--- src/rtl/game_pkg.sv ---
// Shared game definitions: game state encodings, the per-axis movement
// FSM states, and small elaboration-time helpers.
package game_pkg;

    // Game state encodings driven by the game controller.
    localparam logic [3:0] GS_RESET = 4'd0;
    localparam logic [3:0] GS_MENU  = 4'd1;
    localparam logic [3:0] GS_PLAY  = 4'd2;
    localparam logic [3:0] GS_OVER  = 4'd3;

    // Per-axis movement FSM.
    typedef enum logic [1:0] {
        AX_IDLE   = 2'd0,
        AX_HOLD   = 2'd1,
        AX_REPEAT = 2'd2
    } axis_state_t;

    // Counter width: wide enough for both the initial hold and the repeat
    // period, never zero.
    function automatic int cnt_width(input int first_cyc, input int repeat_cyc);
        int w;
        w = $clog2(first_cyc);
        if ($clog2(repeat_cyc) > w) w = $clog2(repeat_cyc);
        if (w < 1) w = 1;
        return w;
    endfunction

    // Periods shorter than one cycle are not meaningful.
    function automatic int min1(input int v);
        return (v < 1) ? 1 : v;
    endfunction

endpackage

--- src/rtl/axis_stepper.sv ---
// One movement axis: press/hold/auto-repeat FSM, step counter and a
// clamped position register. Instantiated once per axis.
module axis_stepper
    import game_pkg::*;
#(
    parameter int POS_W      = 7,
    parameter int MAX        = 79,
    parameter int INIT       = 40,
    parameter int FIRST_CYC  = 3333334,
    parameter int REPEAT_CYC = 1666667,
    parameter int DASH_SHIFT = 1
) (
    input  logic             clk,
    input  logic             rst_n,
    input  logic             i_enable,
    input  logic             i_respawn,
    input  logic             i_inc,
    input  logic             i_dec,
    input  logic             i_dash,
    output logic [POS_W-1:0] o_pos,
    output logic             o_moved,
    output axis_state_t      o_state
);

    localparam int CNT_W  = cnt_width(FIRST_CYC, REPEAT_CYC);
    localparam int P_NORM = min1(REPEAT_CYC);
    localparam int P_DASH = min1(REPEAT_CYC >> DASH_SHIFT);

    localparam logic [CNT_W-1:0] LIM_FIRST = CNT_W'(FIRST_CYC - 1);
    localparam logic [CNT_W-1:0] LIM_NORM  = CNT_W'(P_NORM - 1);
    localparam logic [CNT_W-1:0] LIM_DASH  = CNT_W'(P_DASH - 1);
    localparam logic [POS_W-1:0] POS_MAX   = POS_W'(MAX);
    localparam logic [POS_W-1:0] POS_INIT  = POS_W'(INIT);

    axis_state_t      r_state;
    logic [CNT_W-1:0] r_cnt;
    logic             r_dir;
    logic [POS_W-1:0] r_pos;
    logic             r_moved;

    axis_state_t      w_state_nx;
    logic [CNT_W-1:0] w_cnt_nx;
    logic             w_dir_nx;
    logic             w_step;
    logic             w_req;
    logic             w_can;
    logic [CNT_W-1:0] w_lim;

    // Exactly one button of the pair forms a request; i_inc selects direction.
    // The repeat limit follows dash live so a mid-period change acts at once.
    assign w_req = i_inc ^ i_dec;
    assign w_lim = i_dash ? LIM_DASH : LIM_NORM;
    assign w_can = i_inc ? (r_pos < POS_MAX) : (r_pos != '0);

    // Next-state, counter and step decision for the press/hold/repeat FSM.
    always_comb begin
        w_state_nx = r_state;
        w_cnt_nx   = r_cnt;
        w_dir_nx   = r_dir;
        w_step     = 1'b0;
        if (!i_enable || !w_req) begin
            w_state_nx = AX_IDLE;
            w_cnt_nx   = '0;
        end else if (r_state == AX_IDLE || i_inc != r_dir) begin
            // Fresh press or direction reversal: step now, restart the hold.
            w_step     = 1'b1;
            w_cnt_nx   = '0;
            w_state_nx = AX_HOLD;
            w_dir_nx   = i_inc;
        end else begin
            case (r_state)
                AX_HOLD: begin
                    if (r_cnt == LIM_FIRST) begin
                        w_step     = 1'b1;
                        w_cnt_nx   = '0;
                        w_state_nx = AX_REPEAT;
                    end else begin
                        w_cnt_nx = r_cnt + CNT_W'(1);
                    end
                end
                AX_REPEAT: begin
                    if (r_cnt >= w_lim) begin
                        w_step   = 1'b1;
                        w_cnt_nx = '0;
                    end else begin
                        w_cnt_nx = r_cnt + CNT_W'(1);
                    end
                end
                default: begin
                    w_state_nx = AX_IDLE;
                    w_cnt_nx   = '0;
                end
            endcase
        end
    end

    // State, counter and clamped position update; respawn overrides everything.
    always_ff @(posedge clk or negedge rst_n) begin
        if (!rst_n) begin
            r_state <= AX_IDLE;
            r_cnt   <= '0;
            r_dir   <= 1'b0;
            r_pos   <= POS_INIT;
            r_moved <= 1'b0;
        end else if (i_respawn) begin
            r_state <= AX_IDLE;
            r_cnt   <= '0;
            r_pos   <= POS_INIT;
            r_moved <= (r_pos != POS_INIT);
        end else begin
            r_state <= w_state_nx;
            r_cnt   <= w_cnt_nx;
            r_dir   <= w_dir_nx;
            r_moved <= w_step && w_can;
            if (w_step && w_can) begin
                r_pos <= i_inc ? (r_pos + POS_W'(1)) : (r_pos - POS_W'(1));
            end
        end
    end

    assign o_pos   = r_pos;
    assign o_moved = r_moved;
    assign o_state = r_state;

endmodule

--- src/rtl/player_mover.sv ---
// Player position controller: two independent axis steppers driven by the
// direction buttons, gated by the game state, with a respawn override.
module player_mover
    import game_pkg::*;
#(
    parameter int         POS_W      = 7,
    parameter int         X_MAX      = 79,
    parameter int         Y_MAX      = 59,
    parameter int         X_INIT     = 40,
    parameter int         Y_INIT     = 30,
    parameter int         FIRST_CYC  = 3333334,
    parameter int         REPEAT_CYC = 1666667,
    parameter int         DASH_SHIFT = 1,
    parameter logic [3:0] PLAY_STATE = GS_PLAY
) (
    input  logic             clk,
    input  logic             rst_n,
    input  logic [3:0]       state,
    input  logic             up,
    input  logic             down,
    input  logic             left,
    input  logic             right,
    input  logic             dash,
    input  logic             respawn,
    output logic [POS_W-1:0] pos_x,
    output logic [POS_W-1:0] pos_y,
    output logic             moved,
    output logic [3:0]       at_edge,
    output logic [1:0]       dbg_x_state,
    output logic [1:0]       dbg_y_state
);

    logic        w_enable;
    logic        w_x_moved;
    logic        w_y_moved;
    axis_state_t w_x_state;
    axis_state_t w_y_state;

    assign w_enable = (state == PLAY_STATE);

    axis_stepper #(
        .POS_W(POS_W), .MAX(X_MAX), .INIT(X_INIT),
        .FIRST_CYC(FIRST_CYC), .REPEAT_CYC(REPEAT_CYC), .DASH_SHIFT(DASH_SHIFT)
    ) u_x (
        .clk(clk), .rst_n(rst_n), .i_enable(w_enable), .i_respawn(respawn),
        .i_inc(right), .i_dec(left), .i_dash(dash),
        .o_pos(pos_x), .o_moved(w_x_moved), .o_state(w_x_state)
    );

    axis_stepper #(
        .POS_W(POS_W), .MAX(Y_MAX), .INIT(Y_INIT),
        .FIRST_CYC(FIRST_CYC), .REPEAT_CYC(REPEAT_CYC), .DASH_SHIFT(DASH_SHIFT)
    ) u_y (
        .clk(clk), .rst_n(rst_n), .i_enable(w_enable), .i_respawn(respawn),
        .i_inc(up), .i_dec(down), .i_dash(dash),
        .o_pos(pos_y), .o_moved(w_y_moved), .o_state(w_y_state)
    );

    // A diagonal step still gives a single moved pulse.
    assign moved       = w_x_moved | w_y_moved;
    assign at_edge     = {pos_x == '0, pos_x == POS_W'(X_MAX),
                          pos_y == '0, pos_y == POS_W'(Y_MAX)};
    assign dbg_x_state = w_x_state;
    assign dbg_y_state = w_y_state;

endmodule
--- config.mk ---
export PLATFORM = asap7
export DESIGN_NAME = player_mover
export DESIGN_NICKNAME = d
export VERILOG_FILES = /design/src/rtl/game_pkg.sv /design/src/rtl/axis_stepper.sv /design/src/rtl/player_mover.sv
export SDC_FILE = /design/constraint.sdc
export NUM_CORES = 1
export LEC_CHECK = 0
export ABC_CLOCK_PERIOD_IN_PS = 740
export BUFFER_PORTS_ARGS = -buffer_cell BUFx4_ASAP7_75t_R
export CAP_MARGIN = 25
export CORE_MARGIN = 2
export CORE_UTILIZATION = 30
export CORNER = BC
export DETAILED_ROUTE_END_ITERATION = 7
export GPL_ROUTABILITY_DRIVEN = 1
export GPL_TIMING_DRIVEN = 0
export PLACE_DENSITY = 0.46
export REMOVE_ABC_BUFFERS = 1
export SYNTH_ARGS = -nofsm -noshare
export SYNTH_HDL_FRONTEND = slang
export SYNTH_HIERARCHICAL = 1
export SYNTH_MINIMUM_KEEP_SIZE = 0
export SYNTH_SLANG_ARGS = --single-unit
--- constraint.sdc ---
# times in ps, capacitances in fF
create_clock -name clk -period 740 [get_ports clk]
set_clock_uncertainty 15 [all_clocks]
set_input_delay 37 -clock clk [delete_from_list [all_inputs] [get_ports clk]]
set_output_delay 37 -clock clk [all_outputs]
set_load 0.5 [all_outputs]
* After elaboration in Yosys (flattened, before gate mapping)
Index checks and enable logic that the tools add are counted.
** Word-level totals
- Output and inout bits :: 23
- Input bits :: 12
- Logic and storage cells :: 107
- Register bits :: 66
** Cells by class
- Order comparisons :: 4
- Bitwise logic cells :: 6
- Multiplexer cells :: 43
- Equality and inequality tests :: 17
- Reductions and logical operators :: 21
- Add/subtract/negate cells :: 6
** Operators by type and width (count)
- 22-bit 2-to-1 mux :: 10
- 22-bit one-hot mux with 2 select lines :: 2
- 22-bit by 1-bit adder with 22-bit output (second input constant) :: 2
- 22-bit == test (second input constant) :: 2
- 22-bit >= comparator :: 2
- 7-bit 2-to-1 mux :: 6
- 21-bit 2-to-1 mux :: 1
- 2-bit 2-to-1 mux :: 8
- 7-bit by 1-bit adder with 7-bit output (second input constant) :: 2
- 7-bit logical NOT :: 2
- 7-bit nonzero test :: 2
- 7-bit by 1-bit subtractor with 7-bit output (second input constant) :: 2
- 1-bit 2-to-1 mux :: 12
- 5-bit by 2-bit != test with 1-bit output (second input constant) :: 2
- 4-bit by 2-bit != test with 1-bit output (second input constant) :: 2
- 2-bit one-hot mux with 2 select lines :: 2
- 7-bit by 6-bit == test with 1-bit output (second input constant) :: 1
- 7-bit == test (second input constant) :: 1
- 7-bit by 6-bit less-than comparator with 1-bit output (second input constant) :: 1
- 7-bit less-than comparator (second input constant) :: 1
- 7-bit by 5-bit != test with 1-bit output (second input constant) :: 1
- 7-bit by 6-bit != test with 1-bit output (second input constant) :: 1
- 3-bit AND reduction :: 2
- 2-bit by 1-bit == test with 1-bit output (second input constant) :: 2
- 13 further kinds :: 28

* Depth between registers and ports, before layout
Gate-level depths: netlist of run 1.
- Word-level depth :: 9
- Depth in mapped cells :: 11
- Mapped depth without buffers :: 10

* Modules after synthesis
Netlist of run 1, hierarchy kept.
** By module, submodules not included
- axis_stepper at u_x :: cells each 255, sequential area each 12.510 sq um, instances 1, area an instance 33.417 sq um
- axis_stepper at u_y :: cells each 245, sequential area each 12.510 sq um, instances 1, area an instance 31.945 sq um
- player_mover :: cells each 17, sequential area each 0.000 sq um, instances 1, area an instance 1.604 sq um

* Worst setup path before layout of run 1
Ideal clock, no wire load.
- Kind :: reg2reg
- Start point :: register u_y.r_cnt[1]
- End point :: register u_y.r_cnt[19]
- Path buffers :: 0
- Library setup time :: 14.6 ps
- Period minus slack after synthesis :: 297.5 ps
- Path slack :: 442.5 ps
- Cell stages (with the launch flop) :: 8
- Arrival :: 267.9 ps
- Data required time :: 710.4 ps
- Cells stage by stage :: DFFASRHQNx1 OR5x1 OR4x1 OR5x1 OR3x1 OR2x2 XOR2x2 AND2x4
** On the way
- Word-level cells in the longest chain between the ends :: 6
- Elaborated cells on any way between the ends :: 9
- Classes of those cells :: add/sub: 1; order compare: 1; eq/ne: 1; mux: 6
** Ends and longest elaborated chain
- start, declared :: RTL line axis_stepper.sv:36 : logic [CNT_W-1:0] r_cnt;
- start signal, assigned :: RTL line axis_stepper.sv:112 : r_cnt <= w_cnt_nx;
- 22-bit by 1-bit adder with 22-bit output, or another cell as far along :: RTL line axis_stepper.sv:78, axis_stepper.sv:86
- 22-bit 2-to-1 mux (on tied branches) :: RTL line axis_stepper.sv:82, axis_stepper.sv:73
- 22-bit one-hot mux with 2 select lines * :: RTL line axis_stepper.sv:71 : case (r_state)
- 22-bit 2-to-1 mux * :: RTL line axis_stepper.sv:64 : end else if (r_state == AX_IDLE || i_inc != r_dir) begin
- 22-bit 2-to-1 mux * :: RTL line axis_stepper.sv:61 : if (!i_enable || !w_req) begin
- 22-bit 2-to-1 mux * :: RTL line axis_stepper.sv:105 : end else if (i_respawn) begin
Mark *: on every way between the ends. The rest lies on a longest branch, timed or not.
A chain may end at the register's enable or synchronous reset.

* Worst setup path after layout of run 1
Same ends and word-level chain as after synthesis.

==> results.env, run 1 <==
FAILED_CHECKS='hold timing'
POWER-PER-CELL-AREA_nW_PER_UM2=2904
REQUIRED_PS=760
RSZ_0062_RAISED_AFTER_GLOBAL_ROUTING='no'
RUN_STATUS='finished, violations left'
SYNTH_WARNINGS=34
INTPOWER_uW=154.6
PLACEABLECOREAREA_UM2=216.5
SETUP_VIOL_COUNT_FINAL=0
REMAINING_DRC_ERRORS=0
WORST_SKEW_PAIR.LATE_LATENCY_PS=48
TIMING.SETUP.CRITICAL_PATH_CLASS='reg2reg'
SEQ_AREA_FRAC_SYNTH=0.3736
TRITONCTS='done'
WORST_SETUP_PATH_STARTPOINT='u_y/r_cnt[1]$_DFF_PN0_'
ANTENNA_CELLS=0
IO_PINS=35
SYNTH.LIB_CELLS_USED.DISTINCT=34
SYNTH_TOP_CELLS_BY_AREA='DFFASRHQNx1_ASAP7_75t_R (37%), NAND2x1_ASAP7_75t_R (5.7%), AND3x1_ASAP7_75t_R (5.4%), INVx1_ASAP7_75t_R (4.6%), OR3x1_ASAP7_75t_R (4.4%)'
SWSHARE=0.3125
TOTALNEGATIVESETUPSLACK_PS=0
WHS_PS=-16.19
MAX_STAGE_DELAY_PS=59
REGAREA_UM2=25.02
MULTIINPUTGATEAREA_UM2=37.56
RR_WORST_DEPTH=7
DIE-AREA_UM2=358.7
TIMING.SLEW.HEADROOM=0.1356
VIAS_PER_CELL=6.837
HIGHEST-SIGNAL-LAYER='M5'
DIE_HEIGHT_UM=18.94
VIA_COUNT_OF_THE_FIRST_GLOBAL_ROUTING_PASS=4466
CRIT_PATH_START_KIND='flop'
POST_ROUTE_MINIMUM_PERIOD_PS=320.0
ANT_NETS=0
CRIT_PATH_MAX_FANOUT=6
CORE_ROWS=54
GRT_UTIL_ALL_LAYERS=0.04624
CP.ARRIVAL_PS=340
CLKPWRFRAC=0.513
YOSYS.AREA.TOP_TYPE='DFFASRHQNx1_ASAP7_75t_R'
DP.CELLS=706
CAPTURING_ELEMENT_TYPE_OF_THE_CRITICAL_PATH='flop'
ROUTED_WL_M3_UM=650
WORST-SLEW-PIN-TRANSITION_PS=276.6
GLOBAL_ROUTE.OVERFLOW_TOTAL=0
MAX-CLOCK-PATH-BUFFERS=2
M2WIRELENGTH_UM=637
CTS_SINKS=66
LAYOUT-DRIVE-GT1-SHARE=0.2605
PATH_COMMON_CELL='OR5x1_ASAP7_75t_R'
CRIT_PATH_CELL_TRACE='OR5x1 -> OR4x1 -> OR5x1 -> OR3x1 -> OR2x2 -> XOR2x2 -> AND2x4'
POST_CTS_RESIZED=0
FINAL_UTIL=0.3576
TOTAL_SWITCHING_POWER_uW=70.28
SYN-INSTANCE-COUNT=517
PLACE.GP.CONGESTION=0.5486
ROUTED_WIRELENGTH_MM=1.376
CAP_VIOL_MAX_COUNT=0
SYNTHTOLAYOUTAREAGROWTH_PCT=15.63
TIMING.RR.START='u_y/r_cnt[1]$_DFF_PN0_'
ACHIEVABLE-FREQUENCY_MHz=3125
POWER.SHARE.COMBINATIONAL=0.118
SHARE_SEQ_OF_TOTAL_POWER=0.369
FINISH.CELL_COUNT_WITHOUT_FILLERS=726
PLACE.PORT_BUFFERS=34
PIN_COUNT_OF_THE_BIGGEST_NET_ENTERING_GLOBAL_ROUTING=67
VDD_IR_DROP_MAX_uV=1064
WORST_SETUP_HOLD_PATH_CLK_SLEW_PS=18
CLK_ROOT_BUFFER_CELL='BUFx4_ASAP7_75t_R'
ROUTEDWLPERCELL_UM=1.895
POSTSYNTHAREAPERCELL_UM2=0.1295
R2R_SLACK_PS=420
CRIT_SLOWEST_CELL='DFFASRHQNx1_ASAP7_75t_R'
HOLD_REMOVAL_PATH_CLASS='in2async'
FINAL_MAX_SLEW_VIOL_COUNT=0
FINALCRITPERIODSHARE=0.4325
GLOBAL_ROUTE_WIRE_LENGTH_BEFORE_REPAIR_MM=2.223
WL_M4_UM=61
PLACE.DETAILED.HPWL_UM=986.3
NUM_VIAS=4964
FIN_NETS=629
NUMCTSBUFFERS=9
FILLER_CELL_COUNT=1106
SYNTHDOMINANTCELLAREASHARE=0.3736
SYN_AREA_UM2=66.97
LEAKAGE_uW=0.04083
INITIAL_UTILIZATION=0.3093
SYNTH.FF_LATCH_COUNT=66
REPORT.FINAL.HOLD_VIOL_COUNT=5
FIRSTDRTPASSITERS=4
CTS-HTREE-LEVELS=3
CRITICAL_PATH.REG2REG.ENDPOINT='u_y/r_cnt[19]$_DFF_PN0_'
DETAILEDROUTE.FIRSTITERATIONVIOLATIONS=128
CHIPWIDTH_UM=18.94
==> flip-flops by register name (all words and copies together) (netlist names) <==
name         count
u_x/o_moved      1
u_y/r_dir        1
u_y/r_cnt       22
u_x/r_cnt       22
u_y/o_moved      1
u_x/o_pos        7
u_y/o_pos        7
u_y/o_state      2
u_x/o_state      2
u_x/r_dir        1
==> synth_stat cells, drive strengths merged <==
master / count
AOI21: 8
AO211: 1
AND3: 43
DFFASRHQN: 66
XNOR2: 15
NAND3: 4
AO32: 2
OR2: 28
XOR2: 5
OAI21: 10
OR4: 23
AOI221: 1
FA: 4
TIEHI: 2
OA21: 13
AO221: 10
AOI211: 5
INV: 70
NAND2: 44
OR3: 34
BUF: 17
NOR2: 14
AND4: 18
AND2: 31
NOR3: 3
OR5: 6
AO21: 29
AND5: 2
OA211: 9
==> worst max-delay path: cells and delay by family (launching register included) <==
kind,cells,cell delay [ps]
simple gates,6,205
xor+xnor,1,25
flops,1,59
==> worst max path at each step <==
stage | to | slack, ps | depth (start not counted)
3_3_place_gp | u_y/r_cnt[19]$_DFF_PN0_ | 424 | 7
4_1_cts | u_y/r_cnt[19]$_DFF_PN0_ | 420 | 7
6_report | u_y/r_cnt[19]$_DFF_PN0_ | 420 | 7
2_1_floorplan | u_y/r_cnt[19]$_DFF_PN0_ | 442 | 7
3_5_place_dp | u_y/r_cnt[19]$_DFF_PN0_ | 423 | 7
5_1_grt | u_y/r_cnt[19]$_DFF_PN0_ | 413 | 7
==> per-layer routing <==
| metal | vias up | GRT usage |
|---|---|---|
| M6 | 0 | 0 |
| M7 | - | 0 |
| M3 | 185 | 0.08838 |
| M5 | 0 | 0.01477 |
| M2 | 2856 | 0.1134 |
| M4 | 22 | 0.008904 |
| M1 | 1901 | - |
==> layout by cell type, fill, tap and decap left out, types with 12 or more instances in the layout <==
master	n
INVx1_ASAP7_75t_R	70
DFFASRHQNx1_ASAP7_75t_R	66
TIEHIx1_ASAP7_75t_R	66
NAND2x1_ASAP7_75t_R	44
BUFx4_ASAP7_75t_R	43
AND3x1_ASAP7_75t_R	41
OR3x1_ASAP7_75t_R	34
AND2x2_ASAP7_75t_R	29
AO21x1_ASAP7_75t_R	29
OR2x2_ASAP7_75t_R	28
OR4x1_ASAP7_75t_R	21
AND4x1_ASAP7_75t_R	18
XNOR2x2_ASAP7_75t_R	14
OA21x2_ASAP7_75t_R	13
NOR2x1_ASAP7_75t_R	12
==> cell families (layout without fill, tap and decap cells) <==
family          Yosys count  in the layout  synth area share
xor+xnor                 20             20           0.04812
compound gates           88             88            0.1496
fa+ha+maj                 4              4           0.01219
other cells               2             66          0.001306
flops                    66             66            0.3736
simple gates            250            250            0.3510
buf+inv                  87            124           0.06423
==> per-stage QoR <==
| stage | hold slack [ps] | total power, uW | setup slack [ps] | cell area, um2 |
|---|---|---|---|---|
| after detailed placement | 25.57 | 111.5 | 423.2 | 75.15 |
| after global routing | 0.7341 | 233.4 | 413.0 | 77.43 |
| after global placement | 25.17 | 111.4 | 424.0 | 75.15 |
| after floorplan | -3.792 | 102.4 | 442.4 | 68.53 |
| after CTS | 0.3310 | 227.7 | 419.7 | 77.43 |
| final | -16.19 | 224.9 | 420.0 | 77.43 |
==> timing repair <==
item,CTS,global route
hold endpoints to repair,23,0
hold buffers,4,0
setup buffers,0,0
==> area by class of cell <==
cell class                 instances  share of cell area
inverter                          70             0.03954
sequential                        66              0.3231
tie                               66             0.03728
clock buffer                      14             0.02335
tap                              108             0.04067
clock inverter                     2            0.002448
timing repair buffer              38             0.04858
multi-input combinational        362              0.4850
==> power groups by stage <==
stage / logic [uW] / registers [uW] / clock network [uW]
floorplan: 17.4 / 85.1 / 0
global placement: 26.1 / 85.3 / 0
detailed placement: 26.1 / 85.3 / 0
CTS: 26.6 / 83.0 / 118
global route: 28.1 / 83.0 / 122
finish: 26.5 / 83.0 / 115
No activity file was read; power rests on OpenSTA's default activity.
==> run 2, diff against run 1 <==
--- a/config.mk
+++ b/config.mk
@@ -5,7 +5,7 @@
 export SDC_FILE = /design/constraint.sdc
 export NUM_CORES = 1
 export LEC_CHECK = 0
-export ABC_CLOCK_PERIOD_IN_PS = 740
+export ABC_CLOCK_PERIOD_IN_PS = 320
 export BUFFER_PORTS_ARGS = -buffer_cell BUFx4_ASAP7_75t_R
 export CAP_MARGIN = 25
 export CORE_MARGIN = 2
==> constraint.sdc (replaced) <==
# times in ps, capacitances in fF
create_clock -name clk -period 320 [get_ports clk]
set_clock_uncertainty 15 [all_clocks]
set_input_delay 16 -clock clk [delete_from_list [all_inputs] [get_ports clk]]
set_output_delay 16 -clock clk [all_outputs]
set_load 0.5 [all_outputs]
==> run 2 against run 1 <==
  * Via count is 1.5% higher
  * Flip-flop and latch count stayed put
  * Sequential share of layout area is 0.70 points lower
  * Largest power group unchanged
  * Register-to-register slack worse by 410 ps
  * Utilization is 0.79 points higher
  * Design area is 2.2% higher
  * Critical path depth stayed put
  * Clock-buffer cell count stayed put
  * Clock power is 130% higher
  * Worst hold slack better by 18 ps
  * Sequential power is 130% higher
  * Critical path type unchanged
  * The flow now finishes without violations
==> results.env, run 2 (same netlist as run 1, synthesis figures left out) <==
TIMING.RR.START='u_y/r_cnt[4]$_DFF_PN0_'
DIE-AREA_UM2=358.7
POST_ROUTE_MINIMUM_PERIOD_PS=314.0
FILLER_CELL_COUNT=1122
WL_M4_UM=64
LAYOUT_COMMONEST_CELL='INVx1_ASAP7_75t_R'
CHIPWIDTH_UM=18.94
RSZ_0062_RAISED_AFTER_GLOBAL_ROUTING='no'
GLOBAL_ROUTE.OVERFLOW_TOTAL=0
PLACE.DETAILED.HPWL_UM=986.3
REMAINING_DRC_ERRORS=0
LAYOUT-DRIVE-GT1-SHARE=0.2864
WHS_PS=1.734
WORST-SLEW-PIN-TRANSITION_PS=302.0
FINAL_CRITICAL_PATH_SETUP_SLACK_PS=5.996
RR_WORST_DEPTH=7
WORST_SETUP_PATH_STARTPOINT='u_y/r_cnt[4]$_DFF_PN0_'
CP.ARRIVAL_PS=334
PLACEABLECOREAREA_UM2=216.5
GRTUSAGEM4=0.009225
SYNTHTOLAYOUTAREAGROWTH_PCT=18.18
TIMING.CRITICAL_PATH.TO='u_y/r_cnt[19]$_DFF_PN0_'
BIGGESTREGSBYFLOPS='u_x/r_cnt (22), u_y/r_cnt (22)'
CORE_ROWS=54
FINALCRITPERIODSHARE=0.9813
REGAREA_UM2=25.02
ANTENNA_CELLS=0
CAP_VIOL_MAX_COUNT=0
IO_PINS=35
VIAS_PER_CELL=6.747
MULTIINPUTGATEAREA_UM2=37.57
TOP_USAGE_LAYER='M2'
SETUP_VIOL_COUNT_FINAL=0
POST-LAYOUT-TOTAL-POWER_uW=522.6
CTS_SINKS=66
DIE_HEIGHT_UM=18.94
TOTALNEGATIVESETUPSLACK_PS=0
HOLD_REMOVAL_PATH_CLASS='in2reg'
MAX-CLOCK-PATH-BUFFERS=2
CAPTURING_ELEMENT_TYPE_OF_THE_CRITICAL_PATH='flop'
VIA_COUNT_OF_THE_FIRST_GLOBAL_ROUTING_PASS=4532
HOLDPATHSTAGES=4
PLACE.PORT_BUFFERS=34
R2R_SLACK_PS=6
CRIT_PATH_MAX_FANOUT=6
RUN_STATUS='finished, final reports clean'
POWER-PER-CELL-AREA_nW_PER_UM2=6604
TIMING.SETUP.CRITICAL_PATH_CLASS='reg2reg'
CTS-HTREE-LEVELS=3
PLACE.GP.CONGESTION=0.5486
FINAL_CELL_MIX='INVx1_ASAP7_75t_R (70), DFFASRHQNx1_ASAP7_75t_R (66), TIEHIx1_ASAP7_75t_R (66)'
VDD_IR_DROP_MAX_uV=2459
NUMCTSBUFFERS=9
CRIT_PATH_START_KIND='flop'
FIN_NETS=650
DETAILEDROUTE.FIRSTITERATIONVIOLATIONS=136
WORST_SETUP_HOLD_PATH_CLK_SLEW_PS=18
ROUTED_WL_M3_UM=671
TRITONCTS='done'
FINAL_MAX_SLEW_VIOL_COUNT=0
M2WIRELENGTH_UM=647
GRT_UTIL_ALL_LAYERS=0.04728
NUM_VIAS=5040
GLOBAL_ROUTE_WIRE_LENGTH_BEFORE_REPAIR_MM=2.268
M2_USAGE=0.1153
INITIAL_UTILIZATION=0.3093
CRITICAL_PATH.REG2REG.ENDPOINT='u_y/r_cnt[19]$_DFF_PN0_'
REPORT.FINAL.HOLD_VIOL_COUNT=0
ACHIEVABLE-FREQUENCY_MHz=3185
REQUIRED_PS=340
ROUTEDWLPERCELL_UM=1.888
PIN_COUNT_OF_THE_BIGGEST_NET_ENTERING_GLOBAL_ROUTING=61
CLK_ROOT_BUFFER_CELL='BUFx4_ASAP7_75t_R'
FIRSTDRTPASSITERS=4
PLACEMENT.SETUP.WORST_SLACK_PS=3.247
GLOBAL_ROUTE.USAGE.M3=0.09109
TIMING.SLEW.HEADROOM=0.05620
ANT_NETS=0
WORST_SKEW_PAIR.LATE_LATENCY_PS=48
LEAKAGE_uW=0.04312
ROUTED_WIRELENGTH_MM=1.410
## run 2: worst min path at each step
stage,from,end
final,up,u_y/r_dir$_DFFE_PN0P_
after global routing,up,u_y/r_dir$_DFFE_PN0P_
after CTS,up,u_y/r_dir$_DFFE_PN0P_
after detailed placement,respawn,u_x/o_pos[6]$_DFFE_PN0P_
after global placement,respawn,u_x/o_pos[6]$_DFFE_PN0P_
after floorplan,rst_n,u_x/o_pos[3]$_DFFE_PN1P_
## run 2: through the flow
step / area (um2) / cells / util
floorplan: 68.53 / 564 / -
finish: 79.14 / 747 / 0.3655
CTS: 78.25 / 737 / 0.3614
detailed placement: 75.15 / 706 / 0.3471
global placement: 75.15 / 706 / 0.3471
global route: 79.14 / 747 / 0.3655
## run 2: critical path, cell delays in order (launching register included)
cell                     delay, ps
DFFASRHQNx1_ASAP7_75t_R         54
OR5x2_ASAP7_75t_R               51
OR4x1_ASAP7_75t_R               40
OR5x1_ASAP7_75t_R               48
OR3x1_ASAP7_75t_R               31
OR2x2_ASAP7_75t_R               21
XOR2x2_ASAP7_75t_R              25
AND2x4_ASAP7_75t_R              13
## run 2: cell type report
type	count	share of cell area
Multi-Input combinational cell	362	0.4748
Timing Repair Buffer	59	0.06890
Clock inverter	2	0.002395
Sequential cell	66	0.3161
Inverter	70	0.03869
Tap cell	108	0.03979
Clock buffer	14	0.02284
Tie cell	66	0.03648
## run 2: layer usage
layer,part of all wire,vias to the layer above
M1,-,1943
M2,0.46,2883
M3,0.48,194
M4,0.045,20
M5,0.018,0
M6,0,0
M7,0,-
## run 2: what timing repair did
item,4_1_cts,5_1_grt
hold endpoints to repair,77,0
hold buffers,14,0
gates resized for setup,0,1
setup buffers,1,10
setup endpoints to repair,1,2
gates cloned,0,0
## run 2: report_power, final
| group | switching (uW) | internal, uW |
|---|---|---|
| logic | 37.2 | 26.6 |
| registers | 4.48 | 187 |
| clock network | 122 | 145 |
| total | 163 | 359 |
==> run 3, diff against run 2 <==
--- a/config.mk
+++ b/config.mk
@@ -18,6 +18,4 @@
 export REMOVE_ABC_BUFFERS = 1
 export SYNTH_ARGS = -nofsm -noshare
 export SYNTH_HDL_FRONTEND = slang
-export SYNTH_HIERARCHICAL = 1
-export SYNTH_MINIMUM_KEEP_SIZE = 0
 export SYNTH_SLANG_ARGS = --single-unit
==> run 3 against run 2 <==
  * Area after synthesis shrank 3.4%
  * Utilization is 0.20 points higher
  * Sequential power about the same
  * Register-to-register slack hardly changed
  * Worst hold slack better by 0.21 ps
  * Synthesized cell count shrank 6.0%
==> results.env, run 3 <==
VIA_COUNT_OF_THE_FIRST_GLOBAL_ROUTING_PASS=4445
LEAKAGE_uW=0.04199
POSTSYNTHAREAPERCELL_UM2=0.1331
PLACEMENT.SETUP.WORST_SLACK_PS=0.2486
SYNTH_TOP_CELLS_BY_AREA='DFFASRHQNx1_ASAP7_75t_R (39%), AND3x1_ASAP7_75t_R (5.7%), NAND2x1_ASAP7_75t_R (5.1%), OR3x1_ASAP7_75t_R (4.6%), INVx1_ASAP7_75t_R (4.3%)'
SHARE_SEQ_OF_TOTAL_POWER=0.382
WORST-SLEW-PIN-TRANSITION_PS=140.3
ACHIEVABLE-FREQUENCY_MHz=3200
ROUTED_WIRELENGTH_MM=1.459
GLOBAL_ROUTE.OVERFLOW_TOTAL=0
CP.ARRIVAL_PS=330
GLOBAL_ROUTE_WIRE_LENGTH_BEFORE_REPAIR_MM=2.313
CRIT_PATH_START_KIND='flop'
GLOBAL_ROUTE.USAGE.M3=0.09898
NUMCTSBUFFERS=9
TIMING.SLEW.HEADROOM=0.5617
FIN_NETS=623
YOSYS.AREA.TOP_TYPE='DFFASRHQNx1_ASAP7_75t_R'
CAP_VIOL_MAX_COUNT=0
TRITONCTS='done'
CHIPWIDTH_UM=18.69
DESIGN_AREA_UM2=76.97
PIN_COUNT_OF_THE_BIGGEST_NET_ENTERING_GLOBAL_ROUTING=42
TOTAL_SWITCHING_POWER_uW=151.5
WORST_SETUP_HOLD_PATH_CLK_SLEW_PS=17
PLACE.PORT_BUFFERS=34
HOLD_REMOVAL_PATH_CLASS='in2reg'
M2_USAGE=0.1248
DIE_HEIGHT_UM=18.69
POST_ROUTE_MINIMUM_PERIOD_PS=312.5
VDD_IR_DROP_MAX_uV=1779
FINAL_CELL_MIX='DFFASRHQNx1_ASAP7_75t_R (66), TIEHIx1_ASAP7_75t_R (66), INVx1_ASAP7_75t_R (63)'
FILLER_CELL_COUNT=1048
TOP_USAGE_LAYER='M2'
BIGGESTREGSBYFLOPS='u_x.r_cnt (22), u_y.r_cnt (22)'
PLACE.GP.CONGESTION=0.5499
GRTUSAGEM4=0.01161
CLKPWRFRAC=0.490
TIMING.SETUP.CRITICAL_PATH_CLASS='reg2reg'
DIE-AREA_UM2=349.2
NUM_VIAS=4915
SYNTH_WARNINGS=1
SYNTHTOLAYOUTAREAGROWTH_PCT=18.95
POWER.SHARE.COMBINATIONAL=0.128
REMAINING_DRC_ERRORS=0
YS_ASYNC_SR_FRACTION=1.000
WORST_SKEW_PAIR.LATE_LATENCY_PS=47
PLACED_AREA_UM2=73.02
PLACE.DETAILED.HPWL_MM=1.011
PLACEABLECOREAREA_UM2=209.4
REPORT.FINAL.HOLD_VIOL_COUNT=0
IO_PINS=35
FINAL_MAX_SLEW_VIOL_COUNT=0
POST-LAYOUT-TOTAL-POWER_uW=499.2
SETUP_VIOL_COUNT_FINAL=0
REQUIRED_PS=338
SYNTH_TOP_FLOP_CELL='DFFASRHQNx1_ASAP7_75t_R'
MAX-CLOCK-PATH-BUFFERS=2
WHS_PS=1.946
ROUTEDWLPERCELL_UM=2.035
RUN_STATUS='finished, final reports clean'
ANT_NETS=0
FINAL_CRITICAL_PATH_SETUP_SLACK_PS=7.487
CTS-HTREE-LEVELS=3
SEQ_AREA_FRAC_SYNTH=0.3867
SYNTH.LIB_CELLS_USED.DISTINCT=33
CAPTURING_ELEMENT_TYPE_OF_THE_CRITICAL_PATH='flop'
CRIT_PATH_MAX_FANOUT=7
SYN-INSTANCE-COUNT=486
INTPOWER_uW=347.6
CORE_ROWS=53
CTS_SINKS=66
CLK_ROOT_BUFFER_CELL='BUFx4_ASAP7_75t_R'
SYNTH.MOST_COMMON_CELL='DFFASRHQNx1_ASAP7_75t_R'
TOTALNEGATIVESETUPSLACK_PS=0
FINALCRITPERIODSHARE=0.9766
SWSHARE=0.3035
FIRSTDRTPASSITERS=3
LAYOUT-DRIVE-GT1-SHARE=0.2864
ANTENNA_CELLS=0
POWER-PER-CELL-AREA_nW_PER_UM2=6486
SYNTHDOMINANTCELLAREASHARE=0.3867
SYNTH.FF_LATCH_COUNT=66
GRT_UTIL_ALL_LAYERS=0.05099
DETAILEDROUTE.FIRSTITERATIONVIOLATIONS=103
INITIAL_UTILIZATION=0.3090
YOSYS-TOP-CELLS-COUNT='DFFASRHQNx1_ASAP7_75t_R (66), INVx1_ASAP7_75t_R (63), AND3x1_ASAP7_75t_R (42)'
RSZ_0062_RAISED_AFTER_GLOBAL_ROUTING='no'
SYN_AREA_UM2=64.71
VIAS_PER_CELL=6.855
run 3: cell count changes after synthesis, sizes merged, moves of 3 or more:
cell,previous run,this run
AND2,31,21
INV,70,63
NAND2,44,38
OA21,13,19
OR2,28,22
AND4,18,13
AO31,0,5
OR5,6,11
AO221,10,6
NAND3,4,0
NOR2,14,10
AO21,29,26
AOI211,5,2
OAI21,10,13
run 3: final cells by class:
class                      instances  area, um2  share of cell area
clock buffer                      14      1.706             0.02216
clock inverter                     1    0.07290           0.0009471
inverter                          63      2.756             0.03580
multi-input combinational        339      35.66              0.4633
sequential                        66      25.02              0.3251
tap                              106      3.091             0.04016
tie                               66      2.887             0.03751
timing repair buffer              62      5.774             0.07501
run 3: power by group through the flow:
stage,registers (uW),logic [uW],clock network (uW)
4_1_cts,191,64.4,250
3_3_place_gp,196,59.6,0
3_5_place_dp,196,59.6,0
2_1_floorplan,196,38.6,0
5_1_grt,191,67.6,262
6_report,191,63.9,244
run 3: critical path, stage by stage (launching register included):
cell and delay, ps:
DFFASRHQNx1_ASAP7_75t_R 50, OR5x2_ASAP7_75t_R 49, OR5x2_ASAP7_75t_R 51, OR5x1_ASAP7_75t_R 45
OR3x2_ASAP7_75t_R 35, OR2x2_ASAP7_75t_R 22, NAND2x1_ASAP7_75t_R 7, OA211x2_ASAP7_75t_R 21
run 3: cell families after synthesis:
group / share of synthesized area
flip-flops: 0.3867
other: 0.0006760
AND/OR/NAND/NOR: 0.3204
adder cells (fa/ha/maj): 0.01262
buffers and inverters: 0.06174
AO/OA/AOI/OAI: 0.1681
XOR/XNOR: 0.04980
run 3: final timing paths:
check | startpoint | end | slack [ps] | cells past startpoint
worst max-delay path | u_y.r_cnt[3]$_DFF_PN0_ | u_y.r_cnt[20]$_DFF_PN0_ | 7 | 7
worst min-delay path | state[3] | u_x.o_state[1]$_DFFE_PN0P_ | 2 | 4
worst max register to register | u_y.r_cnt[3]$_DFF_PN0_ | u_y.r_cnt[20]$_DFF_PN0_ | 7 | 7
worst min register to register | u_x.r_dir$_DFFE_PN0P_ | u_x.r_dir$_DFFE_PN0P_ | 36 | 2
max in group asynchronous | rst_n | u_x.r_cnt[12]$_DFF_PN0_ | 205 | 6
min in group asynchronous | rst_n | u_y.r_cnt[11]$_DFF_PN0_ | 4 | 5
run 3: per-layer routing:
| layer | routed length, um | share of wire |
|---|---|---|
| M2 | 650 | 0.45 |
| M3 | 703 | 0.48 |
| M4 | 82 | 0.056 |
| M5 | 22 | 0.015 |
| M6 | 0 | 0 |
| M7 | 0 | 0 |
run 3: timing repair:
action                                  4_1_cts  5_1_grt
endpoints found under the setup margin        1        3
hold buffers                                 14        0
pin swaps                                     1        0
endpoints found under the hold margin        72        0
gates resized for setup                       0        1
setup buffers                                 3       10
run 3: per-stage QoR:
step,std cells,utilization
2_1_floorplan,534,-
3_3_place_gp,674,0.3480
3_5_place_dp,675,0.3487
4_1_cts,707,0.3633
5_1_grt,717,0.3675
6_report,717,0.3675
